File: src/rtl/sd_sector_arbiter.sv
// Round-robin arbiter that shares one SPI SD card read controller between
// up to four requesters. It issues single-sector reads, forwards the 512
// returned bytes to the granted requester, and supervises each read with a
// byte count and an inactivity timeout.
module sd_sector_arbiter #(
  parameter int NUM_REQ        = 2,
  parameter int BYTE_ADDR      = 0,
  parameter int TIMEOUT_CYCLES = 50_000_000
) (
  input  logic                  clk,
  input  logic                  reset,
  input  logic [NUM_REQ-1:0]    req,
  input  logic [32*NUM_REQ-1:0] req_lba,
  output logic [NUM_REQ-1:0]    gnt,
  output logic [7:0]            rd_data,
  output logic                  rd_valid,
  output logic                  rd_last,
  output logic                  done,
  output logic                  error,
  output logic                  busy,
  input  logic                  sd_ready,
  output logic                  sd_read_enable,
  output logic [31:0]           sd_address,
  input  logic [7:0]            sd_data,
  input  logic                  sd_data_ready
);

  localparam int PW = (NUM_REQ > 1) ? $clog2(NUM_REQ) : 1;
  localparam int TW = $clog2(TIMEOUT_CYCLES + 1);

  typedef enum logic [2:0] {
    S_IDLE,
    S_ARB,
    S_ISSUE,
    S_STREAM,
    S_DRAIN
  } state_t;

  state_t          state;
  state_t          state_nxt;

  logic [PW-1:0]   last_q;
  logic [PW-1:0]   win_idx;
  logic [PW-1:0]   cand;
  logic            win_found;
  logic [31:0]     lba_sel;
  logic [31:0]     addr_nxt;

  logic [9:0]      byte_cnt;
  logic [TW-1:0]   tmo_cnt;
  logic            tmo_hit;
  logic            sd_data_ready_p0;
  logic            byte_stb;
  logic            count_byte;
  logic            last_byte;
  logic            fin_ok;
  logic            fin_err;
  logic            tmo_active;

  // Stage p0: registered copy of the byte strobe, so a multi-cycle high
  // level from the SD controller is counted exactly once.
  assign byte_stb   = sd_data_ready & ~sd_data_ready_p0;
  assign count_byte = (state == S_STREAM) && byte_stb;
  assign last_byte  = count_byte && (byte_cnt == 10'd511);
  assign tmo_hit    = (tmo_cnt == TW'(TIMEOUT_CYCLES - 1));
  assign tmo_active = (state == S_ISSUE) || (state == S_STREAM) || (state == S_DRAIN);
  assign busy       = (state != S_IDLE);

  // Round-robin search starting just after the most recently granted requester.
  always_comb begin
    win_found = 1'b0;
    win_idx   = '0;
    cand      = '0;
    for (int k = 1; k <= NUM_REQ; k++) begin
      cand = PW'((int'(last_q) + k) % NUM_REQ);
      if (!win_found && req[cand]) begin
        win_found = 1'b1;
        win_idx   = cand;
      end
    end
  end

  // Select the winner's sector number and convert it to a CMD17 argument.
  always_comb begin
    lba_sel = '0;
    for (int i = 0; i < NUM_REQ; i++) begin
      if (win_idx == PW'(i)) lba_sel = req_lba[32*i +: 32];
    end
    addr_nxt = (BYTE_ADDR != 0) ? {lba_sel[22:0], 9'd0} : lba_sel;
  end

  // State register.
  always_ff @(posedge clk) begin
    if (reset) state <= S_IDLE;
    else       state <= state_nxt;
  end

  // Next-state logic plus the end-of-transaction qualifiers.
  always_comb begin
    state_nxt = state;
    fin_ok    = 1'b0;
    fin_err   = 1'b0;
    case (state)
      S_IDLE: begin
        if ((|req) && sd_ready) state_nxt = S_ARB;
      end
      S_ARB: begin
        state_nxt = win_found ? S_ISSUE : S_IDLE;
      end
      S_ISSUE: begin
        if (tmo_hit) begin
          state_nxt = S_IDLE;
          fin_err   = 1'b1;
        end else if (!sd_ready) begin
          state_nxt = S_STREAM;
        end
      end
      S_STREAM: begin
        if (last_byte) begin
          state_nxt = S_DRAIN;
        end else if (sd_ready || tmo_hit) begin
          // Controller went idle early (short block) or stalled.
          state_nxt = S_IDLE;
          fin_err   = 1'b1;
        end
      end
      S_DRAIN: begin
        if (sd_ready) begin
          state_nxt = S_IDLE;
          fin_ok    = 1'b1;
        end else if (tmo_hit) begin
          state_nxt = S_IDLE;
          fin_err   = 1'b1;
        end
      end
      default: state_nxt = S_IDLE;
    endcase
  end

  // Inactivity timer: restarts on every state change and every counted byte.
  always_ff @(posedge clk) begin
    if (reset || (state_nxt != state) || count_byte || !tmo_active) tmo_cnt <= '0;
    else                                                            tmo_cnt <= tmo_cnt + 1'b1;
  end

  // Grant, address, read-enable, byte forwarding and completion pulses.
  always_ff @(posedge clk) begin
    if (reset) begin
      sd_data_ready_p0 <= 1'b0;
      last_q           <= PW'(NUM_REQ - 1);
      gnt              <= '0;
      sd_address       <= '0;
      sd_read_enable   <= 1'b0;
      byte_cnt         <= '0;
      rd_data          <= '0;
      rd_valid         <= 1'b0;
      rd_last          <= 1'b0;
      done             <= 1'b0;
      error            <= 1'b0;
    end else begin
      sd_data_ready_p0 <= sd_data_ready;
      rd_valid         <= 1'b0;
      rd_last          <= 1'b0;
      done             <= fin_ok;
      error            <= fin_err;

      // Grant is dropped on the cycle after the done/error pulse.
      if (done || error) gnt <= '0;

      if ((state == S_ARB) && win_found) begin
        gnt            <= NUM_REQ'(1) << win_idx;
        sd_address     <= addr_nxt;
        last_q         <= win_idx;
        sd_read_enable <= 1'b1;
        byte_cnt       <= '0;
      end

      if ((state == S_ISSUE) && (!sd_ready || tmo_hit)) sd_read_enable <= 1'b0;

      // Stage p1: captured byte and its strobe, one cycle after the edge.
      if (count_byte) begin
        rd_data  <= sd_data;
        rd_valid <= 1'b1;
        rd_last  <= (byte_cnt == 10'd511);
        byte_cnt <= byte_cnt + 10'd1;
      end
    end
  end

endmodule

File: config.mk
export PLATFORM = ihp-sg13g2
export DESIGN_NAME = sd_sector_arbiter
export DESIGN_NICKNAME = d
export VERILOG_FILES = /design/src/rtl/sd_sector_arbiter.sv
export SDC_FILE = /design/constraint.sdc
export NUM_CORES = 1
export LEC_CHECK = 0
export BUFFER_PORTS_ARGS = -buffer_cell sg13g2_buf_2
export CAP_MARGIN = 10
export CORE_MARGIN = 20
export CORE_UTILIZATION = 25
export CTS_CLUSTER_SIZE = 6
export DETAILED_ROUTE_END_ITERATION = 16
export SETUP_SLACK_MARGIN = 0.2
export SLEW_MARGIN = 40
export SYNTH_ARGS = -nofsm -noshare
export SYNTH_HDL_FRONTEND = slang
export SYNTH_SLANG_ARGS = --single-unit
File: constraint.sdc
create_clock -name clk -period 1.7 [get_ports clk]
set_input_delay 0.085 -clock clk [delete_from_list [all_inputs] [get_ports clk]]
set_output_delay 0.085 -clock clk [all_outputs]
set_load 0.01 [all_outputs]
---- Yosys cells after proc, flatten, opt, wreduce, memory -nomap -nowiden ----
Cells that the tools add are included.
W data, S select, Z words.
word-level totals
  register bits ........................... 88
  input bits .............................. 78
  output and inout port bits .............. 48
cells by class
  $add $sub $neg .......................... 4
  magnitude comparators ................... 2
  equality and inequality tests ........... 7
  shift operators ......................... 1
  muxes and demuxes ....................... 29
  bitwise operators ....................... 4
  reductions and logical operators ........ 25
operators with widths
  operator                 count
  $mux W32                 1
  $add A26 B1 Y26 const B  1
  $eq A26 B26 Y1 const B   1
  $mux W3                  7
  $mux W10                 2
  $pmux W3 S5              1
  $mux W1                  14
  $add A10 B1 Y10 const B  1
  $eq A10 B9 Y1 const B    1
  $logic_or A1 B1 Y1       8
  $reduce_or A2 Y1         4
  $eq A3 B2 Y1 const B     2
  $logic_and A1 B1 Y1      6
  $mux W2                  3
  $lt A1 B2 Y1 const B     2
  $reduce_bool A2 Y1       2
  $eq A3 B1 Y1 const B     1
  $eq A3 B3 Y1 const B     1
  $logic_not A1 Y1         3
  $logic_not A3 Y1         1
  $ne A3 B3 Y1             1
  $not A1 Y1               3
  $pmux W1 S3              1
  $reduce_bool A3 Y1       1
  3 further kinds          4

---- Longest topological paths before layout ----
Gate-level depths: netlist (run 1).
  depth after elaboration ................. 13
  gate-level depth with buffers ........... 9
  mapped depth without buffers ............ 5

---- Least setup slack after synthesis (run 1) ----
No wires, ideal clock.
  path kind ............................... flip-flop to flip-flop
  start ................................... register tmo_cnt[0]
  end ..................................... register tmo_cnt[23]
  library setup time ...................... 0.117 ns
  arrival ................................. 1.063 ns
  path slack .............................. 0.520 ns
  cell stages (with the launch flop) ...... 7
  path buffers ............................ 1
  cells stage by stage .................... dfrbpq_1 > nand4_1 > nor4_2 > buf_8 > nand4_1 > xnor2_1 > and2_1
on the way
  word-level cells in the longest chain between the ends .. 9
  elaborated cells between the ends (all ways) .. 13
  those cells by class .................... add/sub (1); eq/ne (2); mux (6); reduce/logical (4)
RTL lines
  what                             line  text
  from (decl)                      50    logic [TW-1:0] tmo_cnt;
  from (signal assigned)           143   else tmo_cnt <= tmo_cnt + 1'b1;
  $eq A26 B26 Y1                   65    assign tmo_hit = (tmo_cnt == TW'(TIMEOUT_CYCLES - 1));
  $logic_or A1 B1 Y1               121   end else if (sd_ready || tmo_hit) begin
  $mux W3                          121
  $mux W3                          119   if (last_byte) begin
  $pmux W3 S5                      103   case (state)
  $ne A3 B3 Y1                     142   if (reset || (state_nxt != state) || count_byte || !tmo_active) tmo_cnt <= '0;
  $logic_or A1 B1 Y1 (3 in a row)  142
Several ways; a longest one is shown, not always the timed one.
A chain may end at the register's enable or synchronous reset.

---- Worst setup path in the final report (run 1) ----
  start ................................... register state[0]
  end ..................................... register sd_address[22]
on the way
  word-level cells in the longest chain between the ends .. 2
RTL lines
  what                    line  text
  from (decl)             39    state_t state;
  from (signal assigned)  95    else state <= state_nxt;
  $eq A3 B1 Y1            170   if ((state == S_ARB) && win_found) begin
  $logic_and A1 B1 Y1     170
  to (signal assigned)    172   sd_address <= addr_nxt;
  to (decl)               23    output logic [31:0] sd_address,
No other way between the ends.

==> impl_results.md, run 1 <==
- Critical Path Fanout Max: 8
- Clk sinks: 88
- Full die area: 46300 um2
- Post-Layout Cell Count: 760
- Hold depth: 3
- Crit path depth: 6
- Largest net degree at the start of global routing: 17
- Antenna-violating nets left: 0
- DR iter-0 viols: 159
- Clk buf depth: 2
- Max-cap violations: 0
- Crit-path leading delay family: simple AND/OR/NAND/NOR gates
- Netlist cell types: 32
- Number of synthesized register bits: 88
- Slew Limit Headroom: 86.3%
- CTS buffer count: 17
- RSZ-0062 raised after global routing: no
- Cell total after placement: 661
- Period utilisation layout: 78.8%
- Share of post-route cells with drive strength above 1: 19.5%
- Vias: 3981
- Detailed-route DRC error count: 0
- Core area: 29700 um2
- Max-fanout violation count: 1
- Critical path's slowest cell: nor2_1
- Num ports: 126
- Synth Instances: 442
- Gpl congestion: 0.459
- CP bufs+invs: 2
- Period minus WS final: 1.34 ns
- Fillers: 1825
- 1st-pass router iterations: 4
- Synthesized area per cell: 17.4 um2
- Total Wirelength: 18000 um
- FP Rows: 45
- Tap Count: 0
- Worst Setup Start Kind: register
- Starting Density: 25.8%
- Leakage: 1230 nW
- GR Util All Layers: 5.16%
- Setup TNS: 0 ns
- Max-slew violations: 0
- Cell area after synthesis: 7670 um2
- Vias per cell: 5.24
- Hold crit path type: primary input to register
- DIE WIDTH: 215 um
- Worst vdd ir: 10600 uV
- H-tree lvl count: 4
- CTS tree: built
- Number of global-route vias before repair: 4173
- Worst setup EP type: register
- CP Cell Sequence: buf_1, nand3_1, nor2_1, buf_1, nand2_1, a21oi_1
- Status: finished, violations left
- CP dominant cell by count: buf_1
- Max Clock Skew: 0.0126 ns
- Hold Slack: 0.0204 ns
- Number of setup violations in the final report: 0
- Register area share after synthesis: 56.2%
- First-pass GRT wire length: 27300 um
- Worst r2r path cells: 6
- Antenna diodes: 0
- IO Port Bufs: 125
- Crit-path max cell delay: 0.30 ns
- Worst EP arrival: 1.50 ns
- Violated checks: max-fanout violations
- Critical path data required time: 1.86 ns
- Area Growth Syn to Fin: 48.7%
- Initial antenna violation count: 0
- Crit Path Class: register to register
- Wire per inst: 23.7 um
- Yosys warnings: 1
- Reg clk slew, reported paths: 0.03 ns
- Max Freq: 746 MHz
- Die height: 215 um
- Pwr dens: 468 nW/um2
- Final Hold Violating Endpoints: 0
- NumNets Final: 832
- Grt ovf: 0
- DP HPWL: 12800 um
- Clock root buffer master: buf_8
- Worst slew pin tran: 0.343 ns
- Clock Latency Late Sink: 0.30 ns
==> logic make-up after synthesis <==
family / share of synthesized area (%)
other: 0.0946
buffers and inverters: 3.97
AND/OR/NAND/NOR: 21.3
multiplexers: 0.237
XOR/XNOR: 4.92
AO/OA/AOI/OAI: 13.3
flip-flops: 56.2
==> cells in the final DEF (no fill, tap or decap) <==
cell type and n:
or4_1 1, a21oi_1 57, mux2_1 1, nand2b_1 10, nand2_1 60, nor2b_1 6, nor2_1 23, or2_2 1
a22oi_1 35, and4_1 2, dfrbpq_1 88, nor4_1 1, inv_1 16, xnor2_1 22, nand3b_1 4, buf_2 127
buf_8 1, nor4_2 2, and4_2 1, o21ai_1 10, nand4_1 11, a221oi_1 2, nand3_1 15, or2_1 4
dlygate4sd3_1 69, tiehi 88, xor2_1 4, buf_1 40, and3_1 6, buf_16 16, or3_1 2, nor3_1 5
and2_1 30
==> sequential cells by signal (all words and copies together), names as in the netlist <==
name / count
state: 3
sd_address: 32
sd_data_ready_p0: 1
byte_cnt: 10
last_q: 1
rd_valid: 1
error: 1
sd_read_enable: 1
rd_data: 8
tmo_cnt: 26
gnt: 2
done: 1
rd_last: 1
==> metrics by stage <==
step	worst slack [ns]	utilization (%)	power (mW)	area [um2]
floorplan	0.520	-	3.05	8300
global placement	0.237	31.8	3.19	9440
detailed placement	0.209	31.8	3.19	9440
CTS	0.284	38.2	5.37	11400
global route	0.191	38.4	5.49	11400
finish	0.360	38.4	5.33	11400
==> synth_stat cells (all sizes together) <==
cell / instances / share of area (%)
a22oi: 35 / 5.0
xnor2: 22 / 4.2
xor2: 4 / 0.76
inv: 8 / 0.57
nand3b: 4 / 0.66
and4: 3 / 0.59
nand2: 60 / 5.7
a221oi: 2 / 0.38
nand3: 15 / 1.8
and3: 6 / 0.99
nor2: 23 / 2.2
nor4: 3 / 0.71
nand4: 11 / 1.6
or2: 5 / 0.62
or4: 1 / 0.19
nor2b: 6 / 0.71
nand2b: 10 / 1.2
buf: 30 / 3.4
or3: 2 / 0.33
o21ai: 10 / 1.2
a21oi: 57 / 6.7
dfrbpq: 88 / 56
tiehi: 1 / 0.095
and2: 30 / 3.5
nor3: 5 / 0.59
mux2: 1 / 0.24
==> cell type report <==
type	count	area (um2)	area share [%]
flip-flops and latches	88	4310	37.8
multi-input cells	315	3050	26.7
repair buffers	236	2570	22.5
clock buffers	17	749	6.57
tie cells	88	639	5.60
clock inverters	8	43.5	0.382
inverters	8	43.5	0.382
==> report_power, final <==
part	internal [mW]	switching (mW)
registers	2.87	0.0201
clock network	1.42	0.642
logic	0.203	0.170
==> layer usage <==
metal	wire length [um]	up-vias	GRT usage, %
Metal1	-	2140	-
Metal2	9860	1784	13.0
Metal3	7850	57	8.11
Metal4	307	0	0.0770
Metal5	0	-	0
==> final timing paths <==
| kind | start | end | slack, ns |
|---|---|---|---|
| worst min-delay path | req_lba[59] | sd_address[27]$_SDFFE_PP0P_ | 0.02 |
| worst max register to register | state[0]$_SDFF_PP0_ | sd_address[22]$_SDFFE_PP0P_ | 0.36 |
| worst min register to register | rd_data[3]$_SDFFE_PP0P_ | rd_data[3]$_SDFFE_PP0P_ | 0.30 |
| worst max-delay path | state[0]$_SDFF_PP0_ | sd_address[22]$_SDFFE_PP0P_ | 0.36 |
==> timing repair <==
item | 4_1_cts | 5_1_grt
gates cloned | 0 | 0
setup endpoints to repair | 14 | 8
hold buffers | 67 | 2
hold endpoints to repair | 41 | 2
pin swaps | 1 | 1
resized for setup | 0 | 1
setup buffers | 3 | 2
==> worst min-delay path, stage by stage <==
cell and delay [ns]:
buf_2 0.06, a22oi_1 0.06, a21oi_1 0.07
(Power assumes the default switching activity.)
==> inputs of run 2 (changes only) <==
==> constraint.sdc (replaced) <==
create_clock -name clk -period 1.13 [get_ports clk]
set_input_delay 0.0565 -clock clk [delete_from_list [all_inputs] [get_ports clk]]
set_output_delay 0.0565 -clock clk [all_outputs]
set_load 0.01 [all_outputs]
==> impl_results.md, run 2 (synthesis results as in run 1) <==
- Violated checks: max-fanout violations, negative setup slack
- NumNets Final: 929 (+12%)
- Setup TNS: -0.660 ns (-0.660 ns)
- Number of global-route vias before repair: 4454 (+6.7%)
- Max FFs per register: 32 (unchanged)
- Largest net degree at the start of global routing: 17 (unchanged)
- Grt ovf: 0 (unchanged)
- Leakage: 1150 nW (-6.5%)
- Max-cap violations: 0 (unchanged)
- Critical Path Fanout Max: 8 (unchanged)
- Final Hold Violating Endpoints: 0 (unchanged)
- Area Growth Syn to Fin: 76.1%
- Metal4 Routed Length: 978 um (+220%)
- Commonest cells after routing, fill and taps aside: 141 x buf_2, 88 x tiehi, 87 x buf_1
- Seq pwr share: 51.9% (-2.4 points)
- Gpl congestion: 0.458 (about the same)
- Clk buf depth: 2 (unchanged)
- Max Clock Skew: 0.00861 ns (-0.00397 ns)
- Clk sinks: 88 (unchanged)
- DR iter-0 viols: 280 (+76%)
- Max-slew violations: 0 (unchanged)
- Pwr dens: 621 nW/um2 (+33%)
- Wire per inst: 25.0 um (+5.2%)
- Initial antenna violation count: 0 (unchanged)
- Regs by FF count: sd_address x32, tmo_cnt x26, byte_cnt x10
- P_sw: 1.39 mW (+67%)
- Comb pwr share: 9.7% (+2.7 points)
- CP dominant cell by count: nand4_1
- Starting Density: 25.8% (unchanged)
- FP Rows: 45 (unchanged)
- Crit Path Class: register to register
- Crit-path leading delay family: simple AND/OR/NAND/NOR gates
- Worst setup EP type: register
- CTS buffer count: 17 (unchanged)
- Share of post-route cells with drive strength above 1: 36.5% (+17 points)
- Metal2 Wirelength: 12100 um (+23%)
- Worst vdd ir: 9160 uV (-13%)
- Metal3 routed WL: 8480 um (+8.0%)
- Status: finished, violations left
- Most common cell after layout, fill and taps aside: buf_2
- Switching share of power: 16.6% (+0.96 points)
- GR Util All Layers: 6.17% (+1.0 points)
- CP Cell Sequence: nand4_1, nor4_2, buf_4, buf_8, nand4_1, xnor2_1, and2_1
- Max Freq: 828 MHz (+11%)
- Core area: 29700 um2 (unchanged)
- Worst slew pin tran: 0.282 ns (-0.0608 ns)
- Number of setup violations in the final report: 28 (+28)
- Die height: 215 um (unchanged)
- Total Power: 8.39 mW (+57%)
- RSZ-0062 raised after global routing: yes
- Worst Setup Start Kind: register
- Largest reg by FF count: sd_address
- Antenna-violating nets left: 0 (unchanged)
- Final Worst Setup Slack: -0.0782 ns (-0.438 ns)
- Reg clk slew, reported paths: 0.03 ns (about the same)
- First-pass GRT wire length: 32100 um (+18%)
- Tap Count: 0 (unchanged)
- Num ports: 126 (unchanged)
- Max-fanout violation count: 1 (unchanged)
- Crit-path max cell delay: 0.19 ns (-0.11 ns)
- Slew Limit Headroom: 88.7% (+2.4 points)
- 1st-pass router iterations: 4 (unchanged)
- Hold crit path type: primary input to register
- Clock Latency Late Sink: 0.30 ns (about the same)
- Vias per cell: 5.21 (-0.48%)
- CTS tree: built
- IO Port Bufs: 125 (unchanged)
- Worst EP arrival: 1.39 ns (-0.11 ns)
- Critical path data required time: 1.31 ns (-0.55 ns)
- Critical path's slowest cell: dfrbpq_2
- Internal power: 7.00 mW (+56%)
- Period minus WS final: 1.21 ns (-0.132 ns)
- Vias: 4504 (+13%)
- Total Wirelength: 21600 um (+20%)
- Period utilisation layout: 107% (+28 points)
- Antenna diodes: 0 (unchanged)
- Clk pwr share: 38.4% (-0.3 points)
- DIE WIDTH: 215 um (unchanged)
- CP bufs+invs: 2 (unchanged)
- Detailed-route DRC error count: 0 (unchanged)
- Full die area: 46300 um2 (unchanged)
- H-tree lvl count: 4 (unchanged)
- Clock root buffer master: buf_8
- DP HPWL: 13400 um (+5.1%)
## run 2: changes by cell type in the layout (fill, tap and decap cells not counted), sizes merged
cell | before | now
dlygate4sd3 | 69 | 74
buf | 184 | 283
## run 2: worst paths after layout
check        cells past startpoint  slack [ns]                     endpoint                    start
min                              4        0.11  sd_read_enable$_SDFFE_PP0P_                 sd_ready
min reg2reg                      2        0.29      rd_data[0]$_SDFFE_PP0P_  rd_data[0]$_SDFFE_PP0P_
max                              7       -0.08       tmo_cnt[25]$_SDFF_PP0_    tmo_cnt[1]$_SDFF_PP0_
max reg2reg                      7       -0.08       tmo_cnt[25]$_SDFF_PP0_    tmo_cnt[1]$_SDFF_PP0_
## run 2: metal layers
metal | GRT usage, % | share of wire (%)
Metal2 | 16.8 | 56
Metal3 | 8.67 | 39
Metal4 | 0.144 | 4.5
Metal5 | 0 | 0.0046
## run 2: final cells by class
| class | instances | area (um2) |
|---|---|---|
| clock inverters | 8 | 43.5 |
| multi-input cells | 315 | 3500 |
| repair buffers | 333 | 4150 |
| tie cells | 88 | 639 |
| clock buffers | 24 | 800 |
| inverters | 8 | 45.4 |
| flip-flops and latches | 88 | 4330 |
| fillers | 1673 | 16200 |
## run 2: power by group through the flow
stage	clock, mW	combinational, mW	sequential [mW]
2_1_floorplan	0	0.202	4.40
3_3_place_gp	0	0.438	4.39
3_5_place_dp	0	0.440	4.39
4_1_cts	3.29	0.758	4.35
5_1_grt	3.41	0.864	4.36
6_report	3.22	0.810	4.36
## run 2: per-stage QoR
stage | cell area, um2 | hold WS (ns) | std cells | util (%) | setup WS, ns
finish | 13500 | 0.110 | 864 | 45.5 | -0.0782
global route | 13500 | 0.113 | 864 | 45.5 | -0.151
CTS | 13200 | 0.0766 | 846 | 44.4 | -0.0507
detailed placement | 10000 | 0.227 | 717 | 33.7 | -0.0383
global placement | 10000 | 0.221 | 717 | 33.7 | -0.0346
floorplan | 8400 | 0.147 | 529 | - | 0.0197
## run 2: worst register-to-register path: stages (launching register included)
cell	delay, ns
dfrbpq_2	0.19
nand4_1	0.18
nor4_2	0.19
buf_4	0.16
buf_8	0.08
nand4_1	0.10
xnor2_1	0.12
and2_1	0.07
## run 2: timing repair
item	in CTS	in global routing
hold endpoints to repair	42	0
gates cloned	0	0
pin swaps	58	42
setup endpoints to repair	87	87
gates resized for setup	136	37
hold buffers	74	0
setup buffers	23	18
==> inputs of run 3 (changes only) <==
--- a/config.mk
+++ b/config.mk
@@ -11,6 +11,8 @@
 export CORE_UTILIZATION = 25
 export CTS_CLUSTER_SIZE = 6
 export DETAILED_ROUTE_END_ITERATION = 16
+export MAX_ROUTING_LAYER = Metal4
+export REMOVE_ABC_BUFFERS = 1
 export SETUP_SLACK_MARGIN = 0.2
 export SLEW_MARGIN = 40
 export SYNTH_ARGS = -nofsm -noshare
==> impl_results.md, run 3 (synthesis results as in run 1) <==
- Status: finished, violations left
- Violated checks: max-fanout violations, negative setup slack
- CTS tree: built
- DIE WIDTH: 215 um (unchanged)
- Reg2Reg Setup Slack: -0.02 ns (+0.06 ns)
- Most common cell after layout, fill and taps aside: buf_2
- IO Port Bufs: 125 (unchanged)
- Max-fanout violation count: 1 (unchanged)
- Number of setup violations in the final report: 21 (-25%)
- Tap Count: 0 (unchanged)
- Share of post-route cells with drive strength above 1: 35.8% (-0.68 points)
- Clock root buffer master: buf_8
- Period utilisation layout: 102% (-5.3 points)
- End point of the critical path: error$_SDFF_PP0_
- FP Rows: 45 (unchanged)
- DP HPWL: 13500 um (+0.77%)
- Starting Density: 25.8% (unchanged)
- Worst setup EP type: register
- Worst r2r path cells: 8 (+1)
- Reg clk slew, reported paths: 0.03 ns (about the same)
- Leakage: 1150 nW (+0.61%)
- Commonest cells after routing, fill and taps aside: 133 x buf_2, 88 x tiehi, 81 x buf_1
- Critical Path Source: tmo_cnt[9]$_SDFF_PP0_
- Clock Latency Late Sink: 0.31 ns (about the same)
- Clk buf depth: 2 (unchanged)
- RSZ-0062 raised after global routing: yes
- Final Worst Setup Slack: -0.0182 ns (+0.0599 ns)
- Vias per cell: 5.34 (+2.5%)
- Number of global-route vias before repair: 4500 (+1.0%)
- Crit-path max cell delay: 0.19 ns (about the same)
- H-tree lvl count: 4 (unchanged)
- Total Wirelength: 23000 um (+6.5%)
- Period minus WS final: 1.15 ns (-0.0599 ns)
- Final Hold Violating Endpoints: 0 (unchanged)
- First-pass GRT wire length: 32200 um (+0.34%)
- Fillers: 1704 (+1.9%)
- Crit Path Class: register to register
- 1st-pass router iterations: 4 (unchanged)
- Max-slew violations: 0 (unchanged)
- Clk sinks: 88 (unchanged)
- Worst Setup Start Kind: register
- Area Growth Syn to Fin: 73.2%
- Crit path depth: 8 (+1)
- Worst vdd ir: 25100 uV (+170%)
- DR iter-0 viols: 242 (-14%)
- Setup TNS: -0.125 ns (+0.535 ns)
- NumNets Final: 916 (-1.4%)
- CTS buffer count: 17 (unchanged)
- Critical path data required time: 1.31 ns (about the same)
- Metal3 usage: 9.50% (+0.83 points)
- Slew Limit Headroom: 89.2% (+0.47 points)
- Critical path's slowest cell: nor4_2
- Worst EP arrival: 1.33 ns (-0.06 ns)
- Antenna diodes: 0 (unchanged)
- Detailed-route DRC error count: 0 (unchanged)
- Total Power: 8.34 mW (-0.56%)
- FF-to-FF End: error$_SDFF_PP0_
- Die height: 215 um (unchanged)
- Pwr dens: 628 nW/um2 (+1.2%)
- Wire per inst: 27.2 um (+9.0%)
- Hold crit path type: primary input to register
- GR Util All Layers: 8.64% (+2.5 points)
- RR Startpoint: tmo_cnt[9]$_SDFF_PP0_
- Num ports: 126 (unchanged)
- Final instance area: 13300 um2 (-1.7%)
- Grt ovf: 0 (unchanged)
- Max-cap violations: 0 (unchanged)
- Global route hottest layer: Metal2
- Max FFs per register: 32 (unchanged)
- Vias: 4508 (+0.089%)
- Core area: 29700 um2 (unchanged)
- Area of placed instances: 9940 um2 (-0.83%)
- Regs by FF count: sd_address x32, tmo_cnt x26, byte_cnt x10
- Antenna-violating nets left: 0 (unchanged)
- Largest reg by FF count: sd_address
- Crit-path leading delay family: simple AND/OR/NAND/NOR gates
- CP Cell Sequence: buf_2, nor4_2, nand2b_2, buf_1, nor4_2, buf_1, a22oi_1, nor2_1
- Initial antenna violation count: 0 (unchanged)
- Largest net degree at the start of global routing: 17 (unchanged)
- Max Clock Skew: 0.0103 ns (+0.00166 ns)
- Critical Path Fanout Max: 5 (-3)
- Max Freq: 871 MHz (+5.2%)
- Metal2 Use GR: 15.0% (-1.8 points)
- CP bufs+invs: 3 (+1)
- Full die area: 46300 um2 (unchanged)
- Metal4 GRT Util: 1.21% (+1.1 points)
- Fin util: 44.7% (-0.77 points)
- Worst slew pin tran: 0.270 ns (-0.0119 ns)
- Gpl congestion: 0.566 (+23%)
run 3: worst min path at each step:
stage | startpoint | end | slack, ns | cells after the start
2_1_floorplan | reset | byte_cnt[1]$_SDFFE_PP0P_ | 0.11 | 1
3_3_place_gp | sd_data_ready | sd_data_ready_p0$_SDFF_PP0_ | 0.22 | 2
3_5_place_dp | sd_data_ready | sd_data_ready_p0$_SDFF_PP0_ | 0.23 | 2
4_1_cts | sd_ready | state[0]$_SDFF_PP0_ | 0.06 | 4
5_1_grt | reset | sd_address[12]$_SDFFE_PP0P_ | 0.10 | 3
6_report | reset | sd_address[12]$_SDFFE_PP0P_ | 0.08 | 3
run 3: worst register-to-register path: stages (launching register included):
cell and delay, ns:
dfrbpq_2 0.18, buf_2 0.08, nor4_2 0.17, nand2b_2 0.09, buf_1 0.09, nor4_2 0.19, buf_1 0.12, a22oi_1 0.07
nor2_1 0.05
run 3: layer usage:
layer | part of all wire [%] | wire (um)
Metal2 | 50 | 11500
Metal3 | 42 | 9570
Metal4 | 8.0 | 1840
Metal5 | 0 | 0
run 3: metrics by stage:
step           hold WS, ns  setup WS, ns  instances
6_report            0.0846       -0.0182        844
5_1_grt              0.103        -0.128        844
4_1_cts             0.0634       -0.0136        828
3_5_place_dp         0.229       -0.0540        716
3_3_place_gp         0.221       -0.0476        716
2_1_floorplan        0.109         -1.24        499
run 3: report_power, final:
part | total, mW | internal [mW] | switching (mW)
clock network | 3.17 | 2.14 | 1.03
registers | 4.36 | 4.33 | 0.0319
logic | 0.817 | 0.458 | 0.359
total | 8.34 | 6.92 | 1.42
run 3: layout make-up:
class	instances	area [um2]	share of cell area (%)
flip-flops and latches	88	4330	32.6
repair buffers	320	3970	29.9
multi-input cells	315	3510	26.4
clock buffers	17	749	5.64
tie cells	88	639	4.81
clock inverters	8	43.5	0.328
inverters	8	43.5	0.328
run 3: what timing repair did:
action / in CTS / in global routing
pin swaps: 26 / 75
setup buffers: 14 / 16
hold buffers: 73 / 0
hold endpoints to repair: 41 / 0
endpoints found under the setup margin: 87 / 87
gates resized for setup: 104 / 80
